`src/rtl/pipe_pkg.sv`:
```
// Shared definitions for the pipeline skid register: occupancy encoding
// doubles as the FSM state, so the state is always visible on the port.
package pipe_pkg;

    typedef logic [1:0] state_t;

    localparam state_t OCC_EMPTY = 2'd0;
    localparam state_t OCC_BUSY  = 2'd1;
    localparam state_t OCC_FULL  = 2'd2;

endpackage

```
`src/rtl/pipe_skid_reg.sv`:
```
// Pipeline stage register with a two-entry skid buffer, flush and back-pressure.
// All outputs are decoded from flops; in_ready never depends on out_ready.
module pipe_skid_reg
    import pipe_pkg::*;
#(
    parameter int DATA_W         = 32,
    parameter bit CLEAR_ON_FLUSH = 1'b1
) (
    input  logic              clk,
    input  logic              rst_n,
    input  logic              flush,
    input  logic              in_valid,
    output logic              in_ready,
    input  logic [DATA_W-1:0] in_data,
    output logic              out_valid,
    input  logic              out_ready,
    output logic [DATA_W-1:0] out_data,
    output logic [1:0]        occupancy
);

    // Handshake: a beat transfers on a rising edge where valid and ready are
    // both high; a producer holding valid must keep its data stable until
    // ready, and valid may not be withdrawn before the transfer completes.

    state_t            state;
    logic              main_valid;
    logic              skid_valid;
    logic              accept;
    logic              drain;
    logic [DATA_W-1:0] main_data;
    logic [DATA_W-1:0] skid_data;

    // state[1] is the skid flag; 2'd3 is the unreachable skid-without-main case.
    assign main_valid = (state == OCC_BUSY) || (state == OCC_FULL);
    assign skid_valid = state[1];

    assign in_ready  = !skid_valid;
    assign out_valid = main_valid;
    assign out_data  = main_data;
    assign occupancy = state;

    assign accept = in_valid && in_ready;
    assign drain  = out_valid && out_ready;

    always_ff @(posedge clk or negedge rst_n) begin
        if (!rst_n) begin
            state <= OCC_EMPTY;
        end else if (flush) begin
            state <= OCC_EMPTY;
        end else begin
            case (state)
                OCC_EMPTY: if (accept) state <= OCC_BUSY;
                OCC_BUSY: begin
                    if (accept && !drain)      state <= OCC_FULL;
                    else if (!accept && drain) state <= OCC_EMPTY;
                end
                OCC_FULL:  if (drain) state <= OCC_BUSY;
                default:   state <= OCC_EMPTY;
            endcase
        end
    end

    // Data slots load only when written; flush optionally scrubs them.
    always_ff @(posedge clk or negedge rst_n) begin
        if (!rst_n) begin
            main_data <= '0;
            skid_data <= '0;
        end else if (flush) begin
            if (CLEAR_ON_FLUSH) begin
                main_data <= '0;
                skid_data <= '0;
            end
        end else begin
            case (state)
                OCC_EMPTY: if (accept) main_data <= in_data;
                OCC_BUSY: begin
                    if (accept && drain) main_data <= in_data;
                    else if (accept)     skid_data <= in_data;
                end
                OCC_FULL:  if (drain) main_data <= skid_data;
                default:   ;
            endcase
        end
    end

endmodule

```
`config.mk`:
```
export PLATFORM = asap7
export DESIGN_NAME = pipe_skid_reg
export DESIGN_NICKNAME = d
export VERILOG_FILES = /design/src/rtl/pipe_pkg.sv /design/src/rtl/pipe_skid_reg.sv
export SDC_FILE = /design/constraint.sdc
export NUM_CORES = 1
export LEC_CHECK = 0
export BUFFER_PORTS_ARGS = -buffer_cell BUFx4_ASAP7_75t_R
export CAP_MARGIN = 20
export CORE_MARGIN = 1.5
export CORE_UTILIZATION = 57
export CORNER = BC
export CTS_CLUSTER_SIZE = 12
export DETAILED_ROUTE_END_ITERATION = 8
export PLACE_DENSITY = 0.82
export SLEW_MARGIN = 25
export SYNTH_ARGS = -nofsm -noshare
export SYNTH_HDL_FRONTEND = slang
export SYNTH_SLANG_ARGS = --single-unit
```
`constraint.sdc`:
```
# times in ps, capacitances in fF
create_clock -name clk -period 207 [get_ports clk]
set_clock_uncertainty 20 [all_clocks]
set_input_delay 20.7 -clock clk [delete_from_list [all_inputs] [get_ports clk]]
set_output_delay 20.7 -clock clk [all_outputs]
set_load 2 [all_outputs]
```
`asap7_excerpts/config.mk`:
```
# Some lines of asap7/config.mk
# The design's config.mk overrides what is set with ?=.
export DONT_USE_CELLS          = *x1p*_ASAP7* *xp*_ASAP7*
export DONT_USE_CELLS          += SDF* ICG*
export IO_PLACER_H             ?= M4
export IO_PLACER_V             ?= M5
export MIN_ROUTING_LAYER       ?= M2
export MIN_CLK_ROUTING_LAYER   ?= M4
export MAX_ROUTING_LAYER       ?= M7
```
`asap7_excerpts/tech.lef`:
```
# Some lines of asap7/lef/asap7_tech_1x_201209.lef
LAYER M2
  TYPE ROUTING ;
  DIRECTION HORIZONTAL ;
  WIDTH 0.018 ;
  PITCH 0.045 0.036 ;
END M2
LAYER M3
  TYPE ROUTING ;
  DIRECTION VERTICAL ;
  PITCH 0.036 ;
  WIDTH 0.018 ;
END M3
LAYER M4
  TYPE ROUTING ;
  DIRECTION HORIZONTAL ;
  PITCH 0.048 ;
  WIDTH 0.024 ;
END M4
LAYER M5
  TYPE ROUTING ;
  DIRECTION VERTICAL ;
  PITCH 0.048 ;
  WIDTH 0.024 ;
END M5
LAYER M6
  TYPE ROUTING ;
  DIRECTION HORIZONTAL ;
  PITCH 0.064 ;
  WIDTH 0.032 ;
END M6
LAYER M7
  TYPE ROUTING ;
  DIRECTION VERTICAL ;
  PITCH 0.064 ;
  WIDTH 0.032 ;
  TYPE ROUTING ;
  DIRECTION VERTICAL ;
END M7
# Some lines of asap7/lef/asap7sc7p5t_28_R_1x_220121a.lef
SITE asap7sc7p5t
  CLASS CORE ;
  SIZE 0.054 BY 0.270 ;
END asap7sc7p5t
```
`asap7_excerpts/setRC.tcl`:
```
# Some lines of asap7/setRC.tcl
# kohm/um and fF/um, for estimates until the routed wires are extracted.
set_layer_rc -layer M2 -resistance 4.62311E-02 -capacitance 1.84542E-01
set_layer_rc -layer M3 -resistance 3.63251E-02 -capacitance 1.53955E-01
set_layer_rc -layer M4 -resistance 2.03083E-02 -capacitance 1.89434E-01
set_layer_rc -layer M5 -resistance 1.93005E-02 -capacitance 1.71593E-01
set_layer_rc -layer M6 -resistance 1.18619E-02 -capacitance 1.76146E-01
set_layer_rc -layer M7 -resistance 1.25311E-02 -capacitance 1.47030E-01
set_wire_rc -signal -resistance 3.23151E-02 -capacitance 1.73323E-01
set_wire_rc -clock -resistance 5.13971E-02 -capacitance 1.44549E-01
```
`asap7_excerpts/cells.lib`:
```
/* Parts of the Liberty data used for synthesis and timing (excerpt, values as in the source). It
   holds, for a selection of cell families, the type with the most instances after synthesis of the
   first run. Some cells of the worst setup path after synthesis of the first run are included.
   Delay tables are given for some arcs of that path. The other tables are samples, cut to their
   first index points. Units and nominal conditions, the same in each file, are given once. Other
   cells, attributes and tables are omitted. */
/* asap7/lib/NLDM/asap7sc7p5t_INVBUF_RVT_FF_nldm_220122.lib.gz */
library (asap7sc7p5t_INVBUF_RVT_FF_nldm_211120) {
  delay_model : table_lookup;
  capacitive_load_unit (1,ff);
  leakage_power_unit : "1pW";
  time_unit : "1ps";
  voltage_unit : "1V";
  nom_temperature : 0;
  nom_voltage : 0.77;
  operating_conditions (PVT_0P77V_0C) {
    process : 1;
    temperature : 0;
    voltage : 0.77;
  }
  lu_table_template (delay_template_7x7_x1) {
    variable_1 : input_net_transition;
    variable_2 : total_output_net_capacitance;
  }
  cell (INVx1_ASAP7_75t_R) {
    area : 0.04374;
    leakage_power () {
      value : 32.6162;
    }
    pin (Y) {
      direction : output;
      function : "!A";
      timing () {
        related_pin : "A";
        timing_sense : negative_unate;
        timing_type : combinational;
        cell_rise (delay_template_7x7_x1) {
          index_1 ("5, 10, 20, 40, 80, 160, 320");
          index_2 ("0.72, 1.44, 2.88, 5.76, 11.52, 23.04, 46.08");
          values ( \
            "5.14806, 7.10554, 10.9386, 18.4988, 33.611, 63.8098, 124.057", \
            "6.61307, 8.77241, 12.5882, 20.1878, 35.2695, 65.3812, 125.717", \
            "8.68634, 11.5546, 16.0743, 23.6779, 38.7117, 68.7532, 129.057", \
            "11.5826, 15.3862, 21.4407, 30.6086, 45.8807, 76.0423, 136.01", \
            "15.5679, 20.7902, 28.861, 41.2033, 59.6935, 89.9615, 149.886", \
            "21.3729, 28.3053, 39.0587, 55.8996, 80.5968, 117.616, 178.899", \
            "30.1036, 39.2435, 53.6985, 75.924, 109.691, 159.007, 233.942" \
          );
        }
      }
    }
    pin (A) {
      direction : input;
      capacitance : 0.683716;
    }
  }
}
/* asap7/lib/NLDM/asap7sc7p5t_OA_RVT_FF_nldm_211120.lib.gz */
library (asap7sc7p5t_OA_RVT_FF_nldm_211120) {
  power_lut_template (power_template_7x7_x1) {
    variable_1 : input_transition_time;
    variable_2 : total_output_net_capacitance;
  }
  cell (OA21x2_ASAP7_75t_R) {
    area : 0.10206;
    leakage_power () {
      value : 118.393;
    }
    pin (Y) {
      direction : output;
      function : "(A1 * B) + (A2 * B)";
      internal_power () {
        related_pin : "B";
        when : "(!A1 * A2)";
        rise_power (power_template_7x7_x1) {
          index_1 ("5, 10, 20");
          index_2 ("1.44, 2.88, 5.76");
          values ( \
            "0.2211, 0.231332, 0.242734", \
            "0.215092, 0.224645, 0.236653", \
            "0.210249, 0.217085, 0.221296" \
          );
        }
      }
    }
    pin (A1) {
      direction : input;
      capacitance : 0.618357;
    }
    pin (A2) {
      direction : input;
      capacitance : 0.64849;
    }
    pin (B) {
      direction : input;
      capacitance : 0.636321;
    }
  }
}
/* asap7/lib/NLDM/asap7sc7p5t_SEQ_RVT_FF_nldm_220123.lib */
library (asap7sc7p5t_SEQ_RVT_FF_nldm_220123) {
  lu_table_template (delay_template_7x7) {
    variable_1 : input_net_transition;
    variable_2 : total_output_net_capacitance;
  }
  power_lut_template (passive_power_template_7x1) {
    variable_1 : input_transition_time;
  }
  cell (DFFASRHQNx1_ASAP7_75t_R) {
    area : 0.37908;
    leakage_power () {
      value : 190.671;
    }
    pin (QN) {
      direction : output;
      function : "IQN";
      timing () {
        related_pin : "CLK";
        timing_sense : non_unate;
        timing_type : rising_edge;
        cell_fall (delay_template_7x7) {
          index_1 ("5, 10, 20, 40, 80, 160, 320");
          index_2 ("0.72, 1.44, 2.88, 5.76, 11.52, 23.04, 46.08");
          values ( \
            "36.5224, 40.4407, 46.7566, 56.3899, 71.9257, 99.6584, 153.253", \
            "38.0546, 41.9779, 48.2945, 57.9249, 73.4601, 101.169, 154.744", \
            "40.8568, 44.7739, 51.0991, 60.73, 76.2625, 103.966, 157.508", \
            "45.0069, 48.9207, 55.2367, 64.8754, 80.4174, 108.155, 161.747", \
            "50.5199, 54.4289, 60.7485, 70.3828, 85.9414, 113.695, 167.257", \
            "57.7569, 61.6462, 67.9493, 77.5765, 93.1119, 120.851, 174.49", \
            "66.8251, 70.6945, 76.9778, 86.5942, 102.135, 129.85, 183.41" \
          );
        }
      }
    }
    pin (CLK) {
      direction : input;
      capacitance : 0.503152;
      internal_power () {
        when : "(!D * !RESETN * !SETN * !QN)";
        rise_power (passive_power_template_7x1) {
          index_1 ("5, 10");
          values ( \
            "0.3345, 0.32966" \
          );
        }
      }
    }
    pin (D) {
      direction : input;
      capacitance : 0.623429;
    }
    pin (RESETN) {
      direction : input;
      capacitance : 0.802909;
    }
    pin (SETN) {
      direction : input;
      capacitance : 1.16446;
    }
    ff (IQN,IQNN) {
      clear : "!SETN";
      clocked_on : "CLK";
      next_state : "!D";
      preset : "!RESETN";
    }
  }
}
```
# ---- Yosys cells after proc, flatten, opt, wreduce, memory -nomap -nowiden
# Index checks and enable logic that the tools add are counted.
dict set report word_totals {
  regBits 66
  in_bits 37
  out_inout_bits 36
  word_cells 40
}
dict set report op_classes {
  n_eq_ne 7
  n_mux 14
  n_reduce_logical 16
}
# cell n
set ops {}
lappend ops {{32-bit two-way mux} 7}
lappend ops {{32-bit case mux with 3 select lines} 1}
lappend ops {{2-bit two-way mux} 5}
lappend ops {{3-bit != test (second input constant)} 2}
lappend ops {{2-bit case mux with 3 select lines} 1}
lappend ops {{3-bit AND reduction} 2}
lappend ops {{1-bit logical AND} 5}
lappend ops {{4-bit by 2-bit != test with 1-bit output (second input constant)} 1}
lappend ops {{4-bit AND reduction} 1}
lappend ops {{2-bit nonzero test} 2}
lappend ops {{4-bit nonzero test} 1}
lappend ops {{1-bit logical NOT} 3}
lappend ops {{3-bit by 2-bit != test with 1-bit output (second input constant)} 1}
lappend ops {{2-bit by 1-bit equality test with 1-bit output (second input constant)} 1}
lappend ops {{2-bit equality test (second input constant)} 1}
lappend ops {{2-bit logical NOT} 1}
lappend ops {{2-bit != test (second input constant)} 1}
lappend ops {{1-bit logical OR} 1}

# ---- Logic depth before layout (Yosys ltp)
# Gate-level depths: netlist of the first run.
dict set report depth {
  word_depth 8
  ltp_mapped 6
  ltp_nobuf 4
}

# ---- Worst setup path after synthesis of the first run
# Ideal clock, no wire load.
dict set report synth_path {
  path_kind {register to register}
  from {register state[1], in the netlist occupancy[1]}
  to {register main_data[18], in the netlist out_data[18]}
  t_arrival_ps 158.3
  t_required_ps 172.3
  slack_ps 13.9
  stages_incl_launch_ff 7
  period_less_slack_ps 193.1
  path_cell_list {DFFASRHQNx1 > BUFx6f > INVx1 > BUFx3 > AND3x1 > OA21x2 > AO21x1}
}
dict set report synth_via {
  elab_chain_cells 6
  word_cells_on_any_way 15
}
# element line_no
set synth_lines {}
lappend synth_lines {{start: declaration} pipe_skid_reg.sv:25} ;# state_t state;
lappend synth_lines {{start signal: assignment} pipe_skid_reg.sv:47} ;# state <= OCC_EMPTY;
lappend synth_lines {{start signal: assignment} pipe_skid_reg.sv:49} ;# state <= OCC_EMPTY;
lappend synth_lines {{start signal: assignment} pipe_skid_reg.sv:52} ;# OCC_EMPTY: if (accept) state <= OCC_BUSY;
lappend synth_lines {{2-bit by 1-bit equality test with 1-bit output / 2-bit equality test (equally long branches)} {pipe_skid_reg.sv:34, pipe_skid_reg.sv:74}}
lappend synth_lines {{1-bit logical OR} pipe_skid_reg.sv:34} ;# assign main_valid = (state == OCC_BUSY) || (state == OCC_FULL);
lappend synth_lines {{1-bit logical AND} pipe_skid_reg.sv:43} ;# assign drain = out_valid && out_ready;
lappend synth_lines {{1-bit logical AND} pipe_skid_reg.sv:77} ;# if (accept && drain) main_data <= in_data;
lappend synth_lines {{3-bit by 2-bit != test with 1-bit output (no line)} -}
lappend synth_lines {{4-bit AND reduction (no line)} -}
lappend synth_lines {{end signal: assignment} pipe_skid_reg.sv:75} ;# OCC_EMPTY: if (accept) main_data <= in_data;
lappend synth_lines {{end signal: assignment} pipe_skid_reg.sv:77}
lappend synth_lines {{end signal: assignment} pipe_skid_reg.sv:80} ;# OCC_FULL: if (drain) main_data <= skid_data;
lappend synth_lines {{end: declaration} pipe_skid_reg.sv:30} ;# logic [DATA_W-1:0] main_data;
# Parallel ways exist; a longest one is shown, timed or not.
# A chain may end at the register's enable or synchronous reset.

# ---- Worst setup path after layout of the first run
dict set report layout_path {
  from {register state[1], in the netlist occupancy[1]}
  to {register skid_data[30]}
}
dict set report layout_via {
  elab_chain_cells 6
  word_cells_on_any_way 11
}
# element line_no
set layout_lines {}
lappend layout_lines {{2-bit by 1-bit equality test with 1-bit output / 2-bit equality test (equally long branches)} {pipe_skid_reg.sv:34, pipe_skid_reg.sv:74}}
lappend layout_lines {{1-bit logical OR} pipe_skid_reg.sv:34}
lappend layout_lines {{1-bit logical AND} pipe_skid_reg.sv:43}
lappend layout_lines {{1-bit logical AND} pipe_skid_reg.sv:77}
lappend layout_lines {{2-bit != test (no line)} -}
lappend layout_lines {{3-bit AND reduction (no line) (*)} -}
lappend layout_lines {{end signal: assignment} pipe_skid_reg.sv:78} ;# else if (accept) skid_data <= in_data;
lappend layout_lines {{end: declaration} pipe_skid_reg.sv:31} ;# logic [DATA_W-1:0] skid_data;
# Every way passes the cells marked *; elsewhere a longest branch is shown, timed or not.

# ---- Use of the excerpt's cells after synthesis of the first run
# lib_cell n total_area_um2
set synth_cells_by_type {}
lappend synth_cells_by_type {INVx1 68 2.974}
lappend synth_cells_by_type {DFFASRHQNx1 66 25.019}
lappend synth_cells_by_type {OA21x2 65 6.634}
lappend synth_cells_by_type {{other types (16)} 179 18.050}
lappend synth_cells_by_type {{all cells} 378 52.678}

# ---- Slew, load and delay along the worst setup path after synthesis of the first run
# Ideal clock, no wire load.
dict set report synth_path_start {
  path_kind {register to register}
  launch_clock_arrival_ps 0.0
}
# lib_cell arc edge_in_out input_transition_ps load_cap_fF arc_delay_ps out_arrival_ps
set synth_path_arcs {}
lappend synth_path_arcs {DFFASRHQNx1 {CLK -> QN} {rise -> fall} 0.0 3.33 46.7 46.7}
lappend synth_path_arcs {BUFx6f {A -> Y} {fall -> fall} 29.0 6.37 20.4 67.1}
lappend synth_path_arcs {INVx1 {A -> Y} {fall -> rise} 9.5 6.06 20.8 87.9}
lappend synth_path_arcs {BUFx3 {A -> Y} {rise -> rise} 37.6 6.12 24.0 111.9}
lappend synth_path_arcs {AND3x1 {B -> Y} {rise -> rise} 16.0 0.61 18.4 130.3}
lappend synth_path_arcs {OA21x2 {A1 -> Y} {rise -> rise} 8.8 0.63 15.5 145.8}
lappend synth_path_arcs {AO21x1 {A2 -> Y} {rise -> rise} 6.6 0.62 12.5 158.3}
dict set report synth_capture {
  t_arrival_ps 158.3
  t_required_ps 172.3
  slack_ps 13.9
}

==> results of run 1 <==
[per-stage QoR]
stage | setup WS (ps) | utilization [%] | hold WS [ps] | area (um2) | power, W
2_1_floorplan | 13.9 | - | -16.2 | 55.5 | 0.000535
3_3_place_gp | 9.81 | 70.5 | 16.0 | 63.7 | 0.000627
3_5_place_dp | 5.58 | 70.5 | 16.0 | 63.7 | 0.000629
4_1_cts | 0.618 | 81.7 | 0.148 | 73.8 | 0.00104
5_1_grt | 0.251 | 83.1 | -0.112 | 75.1 | 0.00108
6_report | 2.50 | 83.1 | 1.55 | 75.1 | 0.00105
[placed cells by master (no fill, tap or decap), types with 3 or more instances in the layout]
cell type / synthesis / routed
BUFx4: 0 / 73
INVx1: 68 / 67
AO21x1: 34 / 34
DFFASRHQNx1: 66 / 66
AND3x1: 32 / 32
BUFx2: 26 / 117
OA211x2: 33 / 33
OA21x2: 65 / 65
TIEHIx1: 1 / 66
BUFx3: 5 / 16
BUFx12: 0 / 3
AO22x1: 32 / 32
BUFx6f: 4 / 6
[what timing repair did]
action / CTS / global route
setup buffers: 3 / 4
endpoints found under the setup margin: 4 / 12
pin swaps: 1 / 1
gates cloned: 2 / 0
endpoints found under the hold margin: 131 / 15
resized for setup: 7 / 6
hold buffers: 104 / 3
[worst min-delay path by stage]
stage,end,slack (ps),cells after the start,from
finish,occupancy[1],2,5,in_valid
global route,occupancy[1],-0.1,5,in_valid
CTS,occupancy[1],0.1,5,in_valid
detailed placement,occupancy[0],16,2,flush
global placement,occupancy[0],16,2,flush
floorplan,occupancy[0],-16,0,rst_n
[sequential cells by signal, indices dropped and copies added, names as in the netlist]
signal and count:
out_data 32, skid_data 32, occupancy 2
[power breakdown]
| part | switching [W] | internal, W |
|---|---|---|
| logic | 0.000152 | 0.000177 |
| registers | 0.00000964 | 0.000341 |
| clock network | 0.000168 | 0.000204 |
| total | 0.000330 | 0.000722 |
[final cells by class]
type	instances	area, um2
Clock buffer	15	1.78
Fill cell	394	15.2
Inverter	68	2.99
Multi-Input combinational cell	207	21.7
Sequential cell	66	25.0
Tap cell	70	2.04
Tie cell	66	2.89
Timing Repair Buffer	207	18.7
[metal layers]
metal	share of wire (%)	track usage, %	up-vias
M1	-	-	1724
M2	32	22.2	2483
M3	51	21.0	415
M4	13	2.36	67
M5	3.6	3.31	0
M6	0	0	0
M7	0	0	-
[worst max-delay path, delay by kind of cell, from the launching register on]
family                 cells  cell delay [ps]
AND/OR/NAND/NOR            3               58
buffers and inverters      2               34
AO/OA/AOI/OAI              1               23
flip-flops                 1               51
[cell families after synthesis]
logic type,after synthesis,share of synthesized area [%]
compound gates,166,34.0
buf+inv,104,11.4
flops,66,47.5
simple gates,40,6.75
xor+xnor,1,0.304
other cells,1,0.0830
==> results_dict.tcl, run 1 <==
set metrics [dict create \
    vias_per_cell 6.71 \
    nets 662 \
    finalMaxSlewViolations 0 \
    worstReg2RegEnd "skid_data[30]" \
    path_clk_slew_ps 22 \
    num_rows 35 \
    ant_nets 0 \
    cp_slowest_cell "DFFASRHQNx1" \
    post-route-drc-count 0 \
    fin_cells 699 \
    rrSetupSlack_ps 2 \
    crit_path_start "occupancy[1]" \
    crit_path_start_kind "flip-flop" \
    ys_seq_elements 66 \
    dr.pass1.iters 4 \
    reg2reg_from "occupancy[1]" \
    die_area_um2 159 \
    post_drt_wl_per_cell_um 1.89 \
    crit_chain "BUFx3 > NAND2x2 > OR3x1 > AND2x6 > AO22x1 > BUFx2" \
    post_synth.cell_area_avg_um2 0.139 \
    netlist_top_cells_area "DFFASRHQNx1 (47%), OA21x2 (13%), AO22x1 (8.0%)" \
    required_ps 220 \
    synthToLayoutAreaGrowth_pct 42.6 \
    synth_cell_type_count 19 \
    yosys.area.top_type "DFFASRHQNx1" \
    leakage_nw 38.7 \
    hold_viol_final 0 \
    die_h_um 12.6 \
    grt_remaining_overflow 0 \
    status "completed" \
    cts_root_buffer "BUFx2" \
    yosys-top-cells-count "INVx1 (68), DFFASRHQNx1 (66), OA21x2 (65), AO21x1 (34), OA211x2 (33)" \
    worst_pin_slew_ps 68.1 \
    rr_worst_depth 6 \
    chipWidth_um 12.6 \
    path_class "flip-flop to flip-flop" \
    async_flop_share_pct 100 \
    cts_max_path_buffers 2 \
    grt_first_pass_wirelength_um 2100 \
    maxCapViolations 0 \
    rsz0062_at_grt "false" \
    syn-cell-area_um2 52.7 \
    yosysWarnings 1 \
    synth_cells 378 \
    end_kind "flip-flop" \
    cts_tree "done" \
    ys_seq_area_share_pct 47.5 \
    grt_usage_pct 10.0 \
    core_area_um2 90.3 \
    grt_pass1_vias 4336 \
    yosysMostFrequentCell "INVx1" \
    tns_ps 0 \
    wl_m2_um 418 \
    grt_max_degree 67 \
    place.gp.congestion 0.513 \
    synth_ff_type "DFFASRHQNx1" \
    dr_wl_m4_um 177 \
    cts_max_level 3 \
    via_count 4689 \
    period_minus_slack_ps 205 \
    finalCritPeriodShare_pct 98.8 \
    drt_iter0_markers 177 \
    io-pin-count 73 \
    worstSkewPairLatency_ps 45 \
    cts_num_sinks 66 \
    hp-class "input pin to flip-flop" \
    critPathMaxStageDelay_ps 51 \
    setup_viol 0 \
    placed_cells 566 \
    critPathCapture "skid_data[30]" \
    cellPowerDensity_mw_per_mm2 14000 \
    yosysTopAreaCellShare_pct 47.5 \
    final_layout_size_suffix_gt1_share_pct 51.5 \
    numCtsBuffers 9 \
    place_hpwl_um 782 \
    dr_wl_m3_um 677 \
    max_freq_mhz 4890 \
    worst_ir_drop_vdd_v 0.00461 \
    cp_max_fo 32 \
    port_buffers 72 \
    initial_core_util_pct 58.3 \
    n_antenna_cell 0 \
    slew_headroom_pct 78.7 \
    drt_wl_total_um 1320 \
    arrival_ps 217 \
]
Power figures use the tool's default switching activity.
==> inputs of run 2 (changes only) <==
--- a/config.mk
+++ b/config.mk
@@ -7,7 +7,6 @@
 export LEC_CHECK = 0
 export BUFFER_PORTS_ARGS = -buffer_cell BUFx4_ASAP7_75t_R
 export CAP_MARGIN = 20
-export CORE_MARGIN = 1.5
 export CORE_UTILIZATION = 57
 export CORNER = BC
 export CTS_CLUSTER_SIZE = 12
==> results_dict.tcl, run 2 (synthesis results as in run 1) <==
set metrics [dict create \
    die_area_um2 135 \
    required_ps 166 \
    cts_root_buffer "BUFx2" \
    hp-class "input pin to flip-flop" \
    fin_cells 707 \
    rsz0062_at_grt "true" \
    grt_first_pass_wirelength_um 2110 \
    cts_tree "done" \
    slew_headroom_pct 86.3 \
    synthToLayoutAreaGrowth_pct 42.9 \
    period_minus_slack_ps 204 \
    worst_pin_slew_ps 43.8 \
    cp_max_fo 6 \
    post-route-drc-count 0 \
    num_rows 35 \
    io-pin-count 73 \
    vias_per_cell 6.72 \
    grt_max_degree 67 \
    arrival_ps 163 \
    initial_core_util_pct 58.3 \
    chipWidth_um 11.6 \
    drt_wl_total_um 1330 \
    ant_nets 0 \
    numCtsBuffers 9 \
    end_kind "primary output" \
    setup_viol 0 \
    grt_usage_pct 11.9 \
    stdcell_area_um2 75.3 \
    via_count 4748 \
    final_layout_size_suffix_gt1_share_pct 52.3 \
    cellPowerDensity_mw_per_mm2 13400 \
    place.gp.congestion 0.532 \
    core_area_um2 90.3 \
    final_core_util_pct 83.3 \
    cp_slowest_cell "DFFASRHQNx1" \
    drt_iter0_markers 153 \
    placed_cells 572 \
    cts_max_level 3 \
    dr.pass1.iters 4 \
    final_common_cell "BUFx2" \
    path_buf_inv 2 \
    place_hpwl_um 778 \
    hold_viol_final 0 \
    fin_total_pwr_w 0.00101 \
    crit_family "flip-flops" \
    layout_common_cells "BUFx2 (122), BUFx4 (72), INVx1 (67), DFFASRHQNx1 (66), TIEHIx1 (66)" \
    path_clk_slew_ps 24 \
    die_h_um 11.6 \
    critPathMaxStageDelay_ps 54 \
    worstSkewPairLatency_ps 45 \
    crit_path_start_kind "flip-flop" \
    maxCapViolations 0 \
    finalMaxSlewViolations 0 \
    leakage_nw 38.3 \
    status "completed" \
    post_drt_wl_per_cell_um 1.88 \
    nFillCells 378 \
    grt_pass1_vias 4495 \
    cts_max_path_buffers 2 \
    cts_num_sinks 66 \
    dpl_cell_area_um2 63.9 \
    whs_ps 2.32 \
    path_class "flip-flop to primary output" \
    grt_remaining_overflow 0 \
    crit_chain "BUFx10 > XOR2x2 > BUFx6f" \
    finalCritPeriodShare_pct 98.5 \
    worst_ir_drop_vdd_v 0.00478 \
    max_freq_mhz 4900 \
    nets 669 \
    n_antenna_cell 0 \
    port_buffers 72 \
]
## run 2: cell types whose count changed in the layout (fill, tap and decap cells not counted), sizes merged
cell,before,now
BUF,222,229
INV,68,69
## run 2: worst paths after layout
check                                end  cells past startpoint  slack (ps)          start
setup / recovery               out_valid                      3           3   occupancy[0]
hold / removal              occupancy[0]                      5           2          flush
setup reg to reg           skid_data[13]                      6           3   occupancy[1]
hold reg to reg            skid_data[20]                      2          29  skid_data[20]
max in group asynchronous  skid_data[13]                      8          74          rst_n
min in group asynchronous   out_data[11]                      6          12          rst_n
## run 2: timing repair
action / CTS / global route
pin swaps: 0 / 3
gates cloned: 1 / 3
resized for setup: 12 / 9
setup buffers: 3 / 5
hold buffers: 104 / 3
hold endpoints to repair: 131 / 6
setup endpoints to repair: 3 / 32
## run 2: worst min-delay path, cell delays in order
cell and delay (ps):
BUFx2 10, BUFx4 18, BUFx2 13, NOR2x1 7, BUFx2 12
## run 2: cell type report
type,instances,area [um2],area share [%]
inverter,68,2.99,3.97
clock inverter,1,0.0729,0.0969
multi-input combinational,207,21.7,28.8
tie,66,2.89,3.84
clock buffer,15,1.46,1.94
timing repair buffer,214,19.1,25.4
tap,70,2.04,2.71
sequential,66,25.0,33.2
## run 2: through the flow
stage	setup WS [ps]	TNS (ps)
final	3.09	0
after global routing	-3.64	-8.50
after CTS	-4.60	-4.60
after detailed placement	15.3	0
after global placement	17.7	0
after floorplan	13.9	0
## run 2: where the power goes
part | internal [W] | leakage, nW | switching, W | total, W
Combinational | 0.000179 | 30.3 | 0.000154 | 0.000333
Clock | 0.000154 | 1.10 | 0.000169 | 0.000323
Sequential | 0.000341 | 6.93 | 0.00000966 | 0.000351
## run 2: layer usage
layer | wire (um) | GRT usage [%] | up-vias
M3 | 684 | 25.5 | 432
M6 | 0 | 0 | 0
M5 | 56 | 3.95 | 0
M2 | 414 | 26.6 | 2515
M7 | 0 | 0 | -
M4 | 173 | 2.34 | 62
M1 | - | - | 1739
